==> src/rtl/tia_fb_writer.sv <==
// rtl/tia_fb_writer.sv - converts the TIA pixel stream into row-major framebuffer write cycles
module tia_fb_writer #(
  parameter int FB_W     = 160,
  parameter int FB_H     = 240,
  parameter int TOP_SKIP = 30,
  parameter int ADDR_W   = 16
) (
  input  logic              clk,
  input  logic              reset,
  input  logic              pix_ce,
  input  logic [6:0]        pix_color,
  input  logic              hblank,
  input  logic              vblank,
  input  logic              vsync,
  output logic [ADDR_W-1:0] fb_addr,
  output logic [6:0]        fb_data,
  output logic              fb_we,
  output logic              frame_start,
  output logic [7:0]        frame_count
);

  localparam int XW = $clog2(FB_W + 1);
  localparam int YW = $clog2(FB_H + 1);
  localparam int SW = $clog2(TOP_SKIP + 1);

  localparam logic [1:0] ST_SYNC    = 2'd0;
  localparam logic [1:0] ST_SKIP    = 2'd1;
  localparam logic [1:0] ST_CAPTURE = 2'd2;
  localparam logic [1:0] ST_DONE    = 2'd3;

  logic [1:0]        state;
  logic [XW-1:0]     x;
  logic [YW-1:0]     y;
  logic [SW-1:0]     skip_cnt;
  logic [ADDR_W-1:0] row_base;
  logic              vsync_q;
  logic              hblank_q;
  logic              vs_rise;
  logic              hb_rise;

  // Edges are only meaningful on pixel-strobe cycles, so qualify them here.
  assign vs_rise = pix_ce & vsync & ~vsync_q;
  assign hb_rise = pix_ce & hblank & ~hblank_q;

  always_ff @(posedge clk or negedge reset) begin
    if (!reset) begin
      state       <= ST_SYNC;
      x           <= '0;
      y           <= '0;
      skip_cnt    <= '0;
      row_base    <= '0;
      vsync_q     <= 1'b0;
      hblank_q    <= 1'b0;
      fb_addr     <= '0;
      fb_data     <= '0;
      fb_we       <= 1'b0;
      frame_start <= 1'b0;
      frame_count <= '0;
    end else begin
      fb_we       <= 1'b0;
      frame_start <= 1'b0;
      if (pix_ce) begin
        vsync_q  <= vsync;
        hblank_q <= hblank;
        // A new frame overrides line ends and pixels sampled alongside it.
        if (vs_rise) begin
          state       <= ST_SKIP;
          skip_cnt    <= '0;
          x           <= '0;
          y           <= '0;
          row_base    <= '0;
          frame_start <= 1'b1;
          frame_count <= frame_count + 8'd1;
        end else begin
          case (state)
            ST_SKIP: begin
              if (hb_rise) begin
                skip_cnt <= skip_cnt + SW'(1);
                if (skip_cnt == SW'(TOP_SKIP - 1)) begin
                  state    <= ST_CAPTURE;
                  x        <= '0;
                  y        <= '0;
                  row_base <= '0;
                end
              end
            end
            ST_CAPTURE: begin
              if (hb_rise) begin
                x <= '0;
                if (y == YW'(FB_H - 1)) begin
                  state <= ST_DONE;
                end else begin
                  y        <= y + YW'(1);
                  row_base <= row_base + ADDR_W'(FB_W);
                end
              end else if (!hblank && (x < XW'(FB_W))) begin
                fb_we   <= 1'b1;
                fb_addr <= row_base + ADDR_W'(x);
                fb_data <= vblank ? 7'd0 : pix_color;
                x       <= x + XW'(1);
              end
            end
            default: begin
            end
          endcase
        end
      end
    end
  end

endmodule

==> config.mk <==
export PLATFORM = asap7
export DESIGN_NAME = tia_fb_writer
export DESIGN_NICKNAME = d
export VERILOG_FILES = /design/src/rtl/tia_fb_writer.sv
export SDC_FILE = /design/constraint.sdc
export NUM_CORES = 1
export LEC_CHECK = 0
export BUFFER_PORTS_ARGS = -buffer_cell BUFx2_ASAP7_75t_R
export CORE_MARGIN = 0.75
export CORE_UTILIZATION = 35
export CORNER = TC
export DETAILED_ROUTE_END_ITERATION = 8
export GPL_ROUTABILITY_DRIVEN = 0
export PLACE_DENSITY = 0.54
export SETUP_SLACK_MARGIN = 15.0
export SYNTH_ARGS = -nofsm -noshare
export SYNTH_HDL_FRONTEND = slang
export SYNTH_SLANG_ARGS = --single-unit
==> constraint.sdc <==
# times in ps, capacitances in fF
create_clock -name clk -period 650 [get_ports clk]
set_input_delay 65 -clock clk [delete_from_list [all_inputs] [get_ports clk]]
set_output_delay 65 -clock clk [all_outputs]
set_load 0.5 [all_outputs]
== Yosys cells after proc, flatten, opt, wreduce, memory -nomap -nowiden ==
Cells that the tools add are included.
Storage, ports and cells
  register bits after elaboration: 74
  bits in latches: 0
  RAM bits: 0
  ROM bits: 0
  bits of input ports: 13
  memories: 0
Cells by class
  $add $sub $neg: 6
  multipliers: 0
  div/mod/pow operators: 0
  $lt $le $gt $ge: 1
  eq/ne operators: 10
  shifts and indexed selects: 0
  mux-type cells: 33
  bitwise gates (word level): 8
  reduce and logical (&&, ||, !) cells: 11
Operators with widths (number)
  $mux W16: 5
  $mux W8: 8
  $pmux W16 S2: 1
  $pmux W8 S2: 2
  $add A8 B1 Y8 const B: 3
  $add A16 B8 Y16: 1
  $add A16 B8 Y16 const B: 1
  $mux W5: 3
  $ne A3 B3 Y1 const B: 5
  $reduce_and A6 Y1: 2
  $mux W2: 5
  $reduce_and A5 Y1: 2
  $eq A8 B8 Y1 const B: 1
  $lt A8 B8 Y1 const B: 1
  $mux W1: 7
  $mux W7: 1
  $add A5 B1 Y5 const B: 1
  $eq A5 B5 Y1 const B: 1
  $and A1 B1 Y1: 4
  $ne A4 B4 Y1 const B: 1
  $not A1 Y1: 4
  $pmux W2 S2: 1
  $reduce_bool A2 Y1: 2
  $reduce_and A3 Y1: 1
  6 further kinds: 6

== Depth between registers and ports, before layout ==
Gate-level depths: netlist of run 1.
  depth in word-level cells: 7
  gate-level depth with buffers: 8
  gate-level depth less buffers: 7

== Least setup slack after synthesis of run 1 ==
Ideal clock, no wire load.
  path kind: flip-flop to flip-flop
  start point: register y[1]
  end point: register row_base[13]
  library setup time: 28.6 ps
  data arrival time: 290.5 ps
  required time: 621.4 ps
  setup slack: 331.0 ps
  stages on the path, launching flop included: 8
  buffers on the path: 1
  period minus slack after synthesis: 319.0 ps
  cell sequence: DFFASRHQNx1 -> OR4x2 -> OR5x1 -> AOI211x1 -> OR4x2 -> BUFx12f -> AOI21x1 -> OAI21x1
Between the ends
  cells in the longest elaborated chain, start to end: 3
RTL lines
  from (decl): RTL line 33  | logic [YW-1:0] y;
  from (signal assigned): RTL line 93  | y <= y + YW'(1);
  $eq A8 B8 Y1: RTL line 90  | if (y == YW'(FB_H - 1)) begin
  $ne A3 B3 Y1 (no line)
  $reduce_and A6 Y1 (no line)
  to (signal assigned): RTL line 94  | row_base <= row_base + ADDR_W'(FB_W);
  to (decl): RTL line 35  | logic [ADDR_W-1:0] row_base;
No other way between the ends.
A chain may end at the register's enable or synchronous reset.

== Final worst setup path of run 1 ==
  start point: register vsync_q
  end point: register fb_addr[7]
Between the ends
  cells in the longest elaborated chain, start to end: 4
RTL lines
  from (decl): RTL line 36  | logic vsync_q;
  from (signal assigned): RTL line 63  | vsync_q <= vsync;
  $not A1 Y1: RTL line 42  | assign vs_rise = pix_ce & vsync & ~vsync_q;
  $and A1 B1 Y1: RTL line 42
  $not A1 Y1 (no line)
  $reduce_and A5 Y1 (no line)
  to (signal assigned): RTL line 98  | fb_addr <= row_base + ADDR_W'(x);
  to (decl): RTL line 15  | output logic [ADDR_W-1:0] fb_addr,
No other way between the ends.

==> results.toml, run 1 <==
[run_status]
outcome = "finished clean"

[final_layout]
final_cells = 569
mostFrequentLayoutCells = "DFFASRHQNx1 (69), TIEHIx1 (69), INVx1 (61), BUFx2 (46), AO21x1 (26)"
antenna_cells = 0
fin_area_sq_um = 62.8
area_delta_synth_final_pct = 18.1
layout-drive-gt1-share_pct = 30.7
finalNetCount = 487

[setup_path]
end_kind = "flip-flop"
start_kind = "flip-flop"
rrSetupSlack_ps = 231
cp.required_ps = 694
crit_fanout = 28
worstSetupPathType = "reg2reg"
arrival_ps = 463

[sta]
period_share_pct = 64.4
period_needed_ps = 419
hold_viol_final = 0
max_slew.worst_pin.slew_ps = 277
slew_headroom_pct = 13.5
slew_viol_final = 0
finalSetupTns_ps = 0
holdWs_ps = 28.7
setup_viol = 0
max_freq_ghz = 2.39
rsz0062_at_grt = "no"
fin_worst_skew_ps = 3.70

[global_route]
grt_pass1_vias = 3255
grt_overflow = 0
grt_max_degree = 70
track_usage_pct = 6.08
grt_pass1_wl_um = 1500

[cts]
postCtsHoldBufs = 0
cts_sinks = 69
cts_buffers = 9
tritoncts = "built"
clk_latency_ps = 62
cts_resized = 0
cts_buffer_depth = 2
postCtsSetupBuffers = 0
cts_root_buf = "BUFx4"
path_clk_slew_ps = 22
cts.htree.levels = 3

[route]
m2_length_um = 390
first_pass_iters = 4
ant_nets = 0
wl_per_cell_um = 1.57
vias = 3476
drc_errors = 0
drt_iter0_drc = 88
dr_wl_m4_um = 53
highest_layer = "M5"
viasPerCell = 6.11
wl_um = 896
wl_m3_um = 417

[logic_synthesis]
yosys_most_used_dff = "DFFASRHQNx1"
syn-cell-area_sq_um = 53.2
seq_area_frac_synth_pct = 49.2
avgSynthCellArea_sq_um = 0.147
yosys_warnings = 1
ys_ff_latch = 69
synth.area.top_cells = "DFFASRHQNx1 (49%), INVx1 (5.0%), OA21x2 (4.4%), AO21x1 (4.3%), XNOR2x2 (3.9%)"
netlist.area_leader.share_pct = 49.2
postSynthCellCount = 362
yosysTopAreaCell = "DFFASRHQNx1"
async_flop_share_pct = 100
yosysUniqueCellTypes = 36

[die]
die_height_um = 13.8
fp.dieW_um = 13.8
core_sq_um = 150
start_util_pct = 35.6
row_count = 45
io-pin-count = 46
dieArea_sq_um = 191

[job]
maxCapViolCount = 0

[power_and_ir_drop]
ir_drop_uv = 1250
power.leakage_nw = 43.2
power.density_mw_per_mm2 = 6870

[place]
place_inst = 553
portBuffers = 45
dpl.hpwl_um = 625
post_dp_cell_area_sq_um = 60.8

[min_path]
hold_path.class = "in2reg"
Yosys cell counts, types with 2 or more instances:
cell and n:
DFFASRHQNx1 69, INVx1 61, AO21x1 26, OA21x2 23
AND2x2 18, NAND2x1 18, OR3x1 18, AND3x1 14
XNOR2x2 13, AOI21x1 12, OAI21x1 12, OR2x2 12
OR4x1 11, BUFx2 8, NOR2x1 8, OA211x2 4
OR5x1 4, XOR2x2 4, BUFx6f 3, OR4x2 3
AND5x1 2, AO221x1 2, AO221x2 2, AO32x1 2
NAND3x2 2
state kept, by name, indices dropped and copies added, names as in the netlist:
| signal | cells |
|---|---|
| state | 2 |
| fb_addr | 16 |
| fb_data | 7 |
| fb_we | 1 |
| x | 8 |
| skip_cnt | 5 |
| frame_start | 1 |
| frame_count | 8 |
| y | 8 |
| row_base | 11 |
| vsync_q | 1 |
| hblank_q | 1 |
stage by stage:
step / power [mW] / setup WS [ps] / utilization (%)
2_1_floorplan: 0.301 / 331 / -
3_3_place_gp: 0.335 / 212 / 40.6
3_5_place_dp: 0.336 / 204 / 40.6
4_1_cts: 0.436 / 228 / 42.0
5_1_grt: 0.451 / 213 / 42.0
6_report: 0.432 / 231 / 42.0
metal layers:
metal  vias to the layer above  global-route usage [%]
M4                          42                    1.78
M5                           0                    2.93
M7                           -                       0
M2                        1942                    14.2
M1                        1356                       -
M6                           0                       0
M3                         136                    11.1
worst paths after layout:
path,depth (start not counted),end,start
worst max-delay path,6,fb_addr[7]$_DFFE_PN0P_,vsync_q$_DFFE_PN0P_
worst min-delay path,2,vsync_q$_DFFE_PN0P_,vsync
worst max register to register,6,fb_addr[7]$_DFFE_PN0P_,vsync_q$_DFFE_PN0P_
worst min register to register,1,fb_addr[8]$_DFFE_PN0P_,fb_addr[8]$_DFFE_PN0P_
max in group asynchronous,2,fb_data[6]$_DFFE_PN0P_,reset
min in group asynchronous,2,y[0]$_DFFE_PN0P_,reset
power by group:
part,internal [mW],switching [mW],total (mW)
combinational,0.0813,0.0710,0.152
clock,0.0564,0.0434,0.0999
sequential,0.150,0.0295,0.179
total,0.288,0.144,0.432
area by class of cell:
cell class | instances | area (sq um)
clock buffer | 15 | 1.95
clock inverter | 1 | 0.0875
fill | 818 | 86.8
inverter | 63 | 2.80
multi-input combinational | 216 | 22.8
sequential | 69 | 26.2
tap | 90 | 2.62
tie | 69 | 3.02
timing repair buffer | 46 | 3.37
cell families after synthesis:
logic type	synth area share, %
XOR/XNOR	5.12
flip-flops	49.2
AND/OR/NAND/NOR	19.8
AO/OA/AOI/OAI	18.0
buffers and inverters	7.84
other	0.0822
worst max-delay path, stage by stage (launching register included):
cell         delay, ps
DFFASRHQNx1         82
NAND3x2             40
INVx3               22
OR5x1              107
INVx2               90
AND2x2              35
AO21x1              15
Power figures use the tool's default switching activity.
==> run 2, diff against run 1 <==
--- a/config.mk
+++ b/config.mk
@@ -5,13 +5,14 @@
 export SDC_FILE = /design/constraint.sdc
 export NUM_CORES = 1
 export LEC_CHECK = 0
+export ABC_AREA = 1
 export BUFFER_PORTS_ARGS = -buffer_cell BUFx2_ASAP7_75t_R
 export CORE_MARGIN = 0.75
 export CORE_UTILIZATION = 35
 export CORNER = TC
 export DETAILED_ROUTE_END_ITERATION = 8
 export GPL_ROUTABILITY_DRIVEN = 0
-export PLACE_DENSITY = 0.54
+export PLACE_DENSITY = 0.56
 export SETUP_SLACK_MARGIN = 15.0
 export SYNTH_ARGS = -nofsm -noshare
 export SYNTH_HDL_FRONTEND = slang
==> constraint.sdc (replaced) <==
# times in ps, capacitances in fF
create_clock -name clk -period 340 [get_ports clk]
set_input_delay 34 -clock clk [delete_from_list [all_inputs] [get_ports clk]]
set_output_delay 34 -clock clk [all_outputs]
set_load 0.5 [all_outputs]
==> results.toml, run 2 <==
[logic_synthesis]
yosysUniqueCellTypes = 29
yosys_most_used_dff = "DFFASRHQNx1"
yosys.area_share.simple_pct = 22.5
synth_comb_area_leader = "simple AND/OR/NAND/NOR gates"
ys_ff_latch = 69
postSynthCellCount = 461
synthMostInstantiatedCell = "INVx1"
netlist.area_leader.share_pct = 41.9
async_flop_share_pct = 100
yosys_warnings = 1
synth_fa_ha_area_share_pct = 0.210
syn-cell-area_sq_um = 62.5
synth_xor_area_share_pct = 5.39
avgSynthCellArea_sq_um = 0.136
synth-compound-area-share_pct = 21.3
seq_area_frac_synth_pct = 41.9
synth.area.top_cells = "DFFASRHQNx1 (42%), OAI21x1 (14%), INVx1 (6.0%), NOR2x1 (5.7%), XOR2x2 (4.9%)"
yosys-top-cells-count = "INVx1 (86), OAI21x1 (77), DFFASRHQNx1 (69)"
yosysTopAreaCell = "DFFASRHQNx1"

[setup_path]
rr_endpoint = "row_base[10]$_DFFE_PN0P_"
crit_fanout = 19
start_kind = "flip-flop"
cp-startpoint = "state[0]$_DFFE_PN0P_"
end_kind = "flip-flop"
rrSetupSlack_ps = 28
cp.required_ps = 395
worstSetupPathType = "reg2reg"
r2r-start = "state[0]$_DFFE_PN0P_"
arrival_ps = 367
worstRegToRegCells = 10

[sta]
fin_worst_skew_ps = 3.87
setup_viol = 0
rsz0062_at_grt = "no"
max_slew.worst_pin.slew_ps = 140
slew_headroom_pct = 56.1
period_needed_ps = 312
period_share_pct = 91.8
finalSetupTns_ps = 0
slew_viol_final = 0
max_freq_ghz = 3.21
hold_viol_final = 0

[final_layout]
top_regs = "fb_addr: 16 flops, row_base: 11 flops"
antenna_cells = 0
area_delta_synth_final_pct = 18.7
finalNetCount = 607
layout-drive-gt1-share_pct = 24.9
final_cells = 697
mostFrequentLayoutCells = "INVx1 (86), OAI21x1 (77), DFFASRHQNx1 (69), TIEHIx1 (69), BUFx2 (58)"
largest_reg_flops = 16
final_common_cell = "INVx1"
largest_register = "fb_addr"

[power_and_ir_drop]
ir_drop_uv = 2710
power.leakage_nw = 53.2
power.density_mw_per_mm2 = 12100

[route]
ant_nets = 0
drc_errors = 0
wl_um = 1070
viasPerCell = 5.89
vias = 4102
first_pass_iters = 2
wl_per_cell_um = 1.54
drt_iter0_drc = 73

[global_route]
grt_pass1_vias = 3926
grt_pass1_wl_um = 1850
track_usage_pct = 6.34
grt_max_degree = 42
grt_overflow = 0

[cts]
postCtsSetupBuffers = 0
path_clk_slew_ps = 22
cts_resized = 0
cts_root_buf = "BUFx4"
cts_buffer_depth = 2
cts.htree.levels = 3
cts_sinks = 69
clk_latency_ps = 63
tritoncts = "built"
cts_buffers = 9
postCtsHoldBufs = 11

[run_status]
outcome = "finished clean"

[place]
dpl.hpwl_um = 799
place_inst = 669
portBuffers = 45

[job]
maxCapViolCount = 0

[die]
start_util_pct = 35.4
row_count = 49
die_height_um = 14.9
fp.dieW_um = 14.9
core_sq_um = 176
io-pin-count = 46
dieArea_sq_um = 221

[min_path]
hold_path.class = "in2async"
==> run 2: cell count changes after synthesis, sizes merged, moves of 6 or more <==
cell / delta
OR2: -10
OA21: -14
INV: +27
OR4: -13
OAI21: +65
NOR2: +36
NAND2: +17
NAND3: +6
XNOR2: -11
XOR2: +15
==> run 2: final cells by class <==
class	count	area, sq um
Inverter	90	4.01
Multi-Input combinational cell	287	30.9
Tie cell	69	3.02
Sequential cell	69	26.2
Clock inverter	1	0.0729
Fill cell	907	102
Timing Repair Buffer	68	5.23
Clock buffer	15	1.98
Tap cell	98	2.86
==> run 2: power breakdown <==
part | total (mW) | leakage [nW] | switching (mW) | internal, mW
logic | 0.386 | 40.0 | 0.224 | 0.162
registers | 0.316 | 10.5 | 0.0521 | 0.264
clock network | 0.195 | 2.69 | 0.0847 | 0.110
total | 0.897 | 53.2 | 0.361 | 0.536
==> run 2: logic make-up (layout without fill, tap and decap cells) <==
kind of cell,after synthesis,after routing
simple gates,145,145
compound gates,120,120
buf+inv,104,174
flops,69,69
xor+xnor,21,21
fa+ha+maj,1,1
other cells,1,69
==> run 2: through the flow <==
step	power, mW	setup WS [ps]	cell area, sq um	util (%)	hold slack (ps)
final	0.897	28.0	74.2	42.0	3.22
after detailed placement	0.710	25.7	71.3	40.4	56.8
after floorplan	0.627	42.1	65.5	-	12.8
after global placement	0.706	33.8	71.3	40.4	56.1
after global routing	0.939	16.8	74.2	42.0	1.59
after CTS	0.906	28.9	74.1	42.0	0.0850
==> run 2: worst max-delay path: stages, from the launching register on <==
cell,delay [ps]
DFFASRHQNx1,66
INVx1,23
NOR2x1,18
INVx1,22
NOR2x2,24
AND2x4,30
INVx3,14
NAND2x2,11
BUFx3,44
OAI21x1,29
OAI21x1,14
==> run 2: worst max path at each step <==
stage / end / slack, ps / depth (start not counted)
detailed placement: x[6]$_DFFE_PN0P_ / 26 / 10
global route: y[5]$_DFFE_PN0P_ / 17 / 10
global placement: x[4]$_DFFE_PN0P_ / 34 / 10
CTS: fb_addr[11]$_DFFE_PN0P_ / 29 / 8
finish: row_base[10]$_DFFE_PN0P_ / 28 / 10
floorplan: y[5]$_DFFE_PN0P_ / 42 / 8
==> run 2: per-layer routing <==
layer	wire [um]	vias up	GRT usage [%]
M1	-	1647	-
M2	469	2283	14.7
M3	514	141	12.3
M4	64	31	1.86
M5	26	0	2.18
M6	0	0	0
M7	0	-	0
==> run 3, diff against run 2 <==
--- a/config.mk
+++ b/config.mk
@@ -7,9 +7,10 @@
 export LEC_CHECK = 0
 export ABC_AREA = 1
 export BUFFER_PORTS_ARGS = -buffer_cell BUFx2_ASAP7_75t_R
-export CORE_MARGIN = 0.75
+export CORE_MARGIN = 1
 export CORE_UTILIZATION = 35
 export CORNER = TC
+export CTS_BUF_LIST = BUFx8_ASAP7_75t_R
 export DETAILED_ROUTE_END_ITERATION = 8
 export GPL_ROUTABILITY_DRIVEN = 0
 export PLACE_DENSITY = 0.56
==> results.toml, run 3 (synthesis gave the netlist of run 2 again) <==
[cts]
cts_buffer_depth = 2
path_clk_slew_ps = 15
clk_latency_ps = 54
tritoncts = "built"
postCtsSetupBuffers = 0
cts.htree.levels = 3
cts_buffers = 9
cts_sinks = 69
cts_root_buf = "BUFx8"
cts_resized = 0

[job]
maxCapViolCount = 0

[power_and_ir_drop]
combPwrFrac_pct = 43.1
power.density_mw_per_mm2 = 12100
p_sw_share_pct = 41.2
p_switching_mw = 0.364
power.leakage_nw = 52.1
p_clk_share_pct = 21.0
ir_drop_uv = 2960
internal_power_mw = 0.520
p_seq_share_pct = 35.9

[global_route]
grt_pass1_vias = 3904
grt_pass1_wl_um = 1800
grt_max_degree = 45
track_usage_pct = 5.94
grt_overflow = 0

[die]
core_sq_um = 176
io-pin-count = 46
row_count = 49
die_height_um = 15.4
start_util_pct = 35.6
fp.dieW_um = 15.4
dieArea_sq_um = 236

[place]
dpl.hpwl_um = 807
dp_slack_ps = 27.9
portBuffers = 45

[sta]
hold_viol_final = 0
setup_viol = 0
period_share_pct = 91.1
max_freq_ghz = 3.23
slew_headroom_pct = 60.3
max_slew.worst_pin.slew_ps = 127
rsz0062_at_grt = "no"
fin_ws_ps = 30.3
finalSetupTns_ps = 0
period_needed_ps = 310
fin_worst_skew_ps = 3.59
slew_viol_final = 0

[final_layout]
top_regs = "fb_addr: 16 flops, row_base: 11 flops"
largest_reg_flops = 16
layout-drive-gt1-share_pct = 22.9
largest_register = "fb_addr"
n_fill_cell = 883
final_core_util_pct = 41.7
antenna_cells = 0
final_common_cell = "INVx1"
mostFrequentLayoutCells = "INVx1 (88), OAI21x1 (77), DFFASRHQNx1 (69), TIEHIx1 (69), BUFx2 (46)"
finalNetCount = 595
area_delta_synth_final_pct = 17.1

[route]
wl_m3_um = 517
drt_iter0_drc = 43
viasPerCell = 5.90
dr_wl_m4_um = 78
drc_errors = 0
first_pass_iters = 4
ant_nets = 0
wl_um = 1070
wl_per_cell_um = 1.56
highest_layer = "M5"
m2_length_um = 450
vias = 4035

[setup_path]
cp.required_ps = 371
worstSetupPathType = "reg2reg"
rrSetupSlack_ps = 30
crit_fanout = 19
worstRegToRegCells = 10
end_kind = "flip-flop"
arrival_ps = 341
cp_slowest_cell = "DFFASRHQNx1"
path_cells = "INVx1 -> NOR2x1 -> INVx1 -> NOR2x2 -> AND2x4 -> INVx3 -> NAND2x2 -> INVx2 -> NAND2x2 -> OAI21x1"
cpPeakStageDelay_ps = 64
start_kind = "flip-flop"

[run_status]
outcome = "finished clean"

[min_path]
whs_path_depth = 2
hold_path.class = "in2reg"
-- run 3: timing repair --
action / 4_1_cts / 5_1_grt
hold buffers: 1 / 0
hold endpoints to repair: 2 / 0
setup endpoints to repair: 0 / 0
-- run 3: worst paths after layout --
path                                             start                      to
worst max-delay path              state[0]$_DFFE_PN0P_        y[5]$_DFFE_PN0P_
max in group asynchronous                        reset        x[1]$_DFFE_PN0P_
min in group asynchronous                        reset        y[2]$_DFFE_PN0P_
worst max register to register    state[0]$_DFFE_PN0P_        y[5]$_DFFE_PN0P_
worst min register to register  fb_data[3]$_DFFE_PN0P_  fb_data[3]$_DFFE_PN0P_
worst min-delay path                            hblank    hblank_q$_DFFE_PN0P_
-- run 3: power groups by stage --
stage	sequential, mW	clock [mW]	combinational [mW]
after global routing	0.322	0.197	0.406
after global placement	0.321	0	0.384
after detailed placement	0.322	0	0.386
after CTS	0.318	0.191	0.387
final	0.318	0.185	0.382
after floorplan	0.314	0	0.312
-- run 3: final cells by class --
cell class              count  area [sq um]  area share [%]
multi-input cells         287          30.9            42.1
flip-flops and latches     69          26.2            35.7
repair buffers             56          4.34            5.94
inverters                  90          4.01            5.48
tie cells                  69          3.02            4.12
well taps                  98          2.86            3.90
clock buffers               9          1.57            2.15
clock inverters             6         0.394           0.538
-- run 3: metal layers --
metal / vias to the layer above / GRT usage (%)
M7: - / 0
M6: 0 / 0
M5: 0 / 1.84
M4: 26 / 1.87
M3: 148 / 11.7
M2: 2239 / 13.6
M1: 1622 / -
-- run 3: through the flow --
stage / std cells / hold slack (ps) / instance area, sq um / power, mW
2_1_floorplan: 529 / 12.8 / 65.5 / 0.627
3_3_place_gp: 668 / 56.0 / 71.2 / 0.705
3_5_place_dp: 668 / 56.6 / 71.2 / 0.708
4_1_cts: 684 / 1.43 / 73.2 / 0.896
5_1_grt: 684 / 1.53 / 73.2 / 0.925
6_report: 684 / 3.48 / 73.2 / 0.885
-- run 3: critical path: cells and delay by family, from the launching register on --
family,cells,cell delay (ps)
flops,1,64
buf+inv,4,70
simple gates,5,119
compound gates,1,25
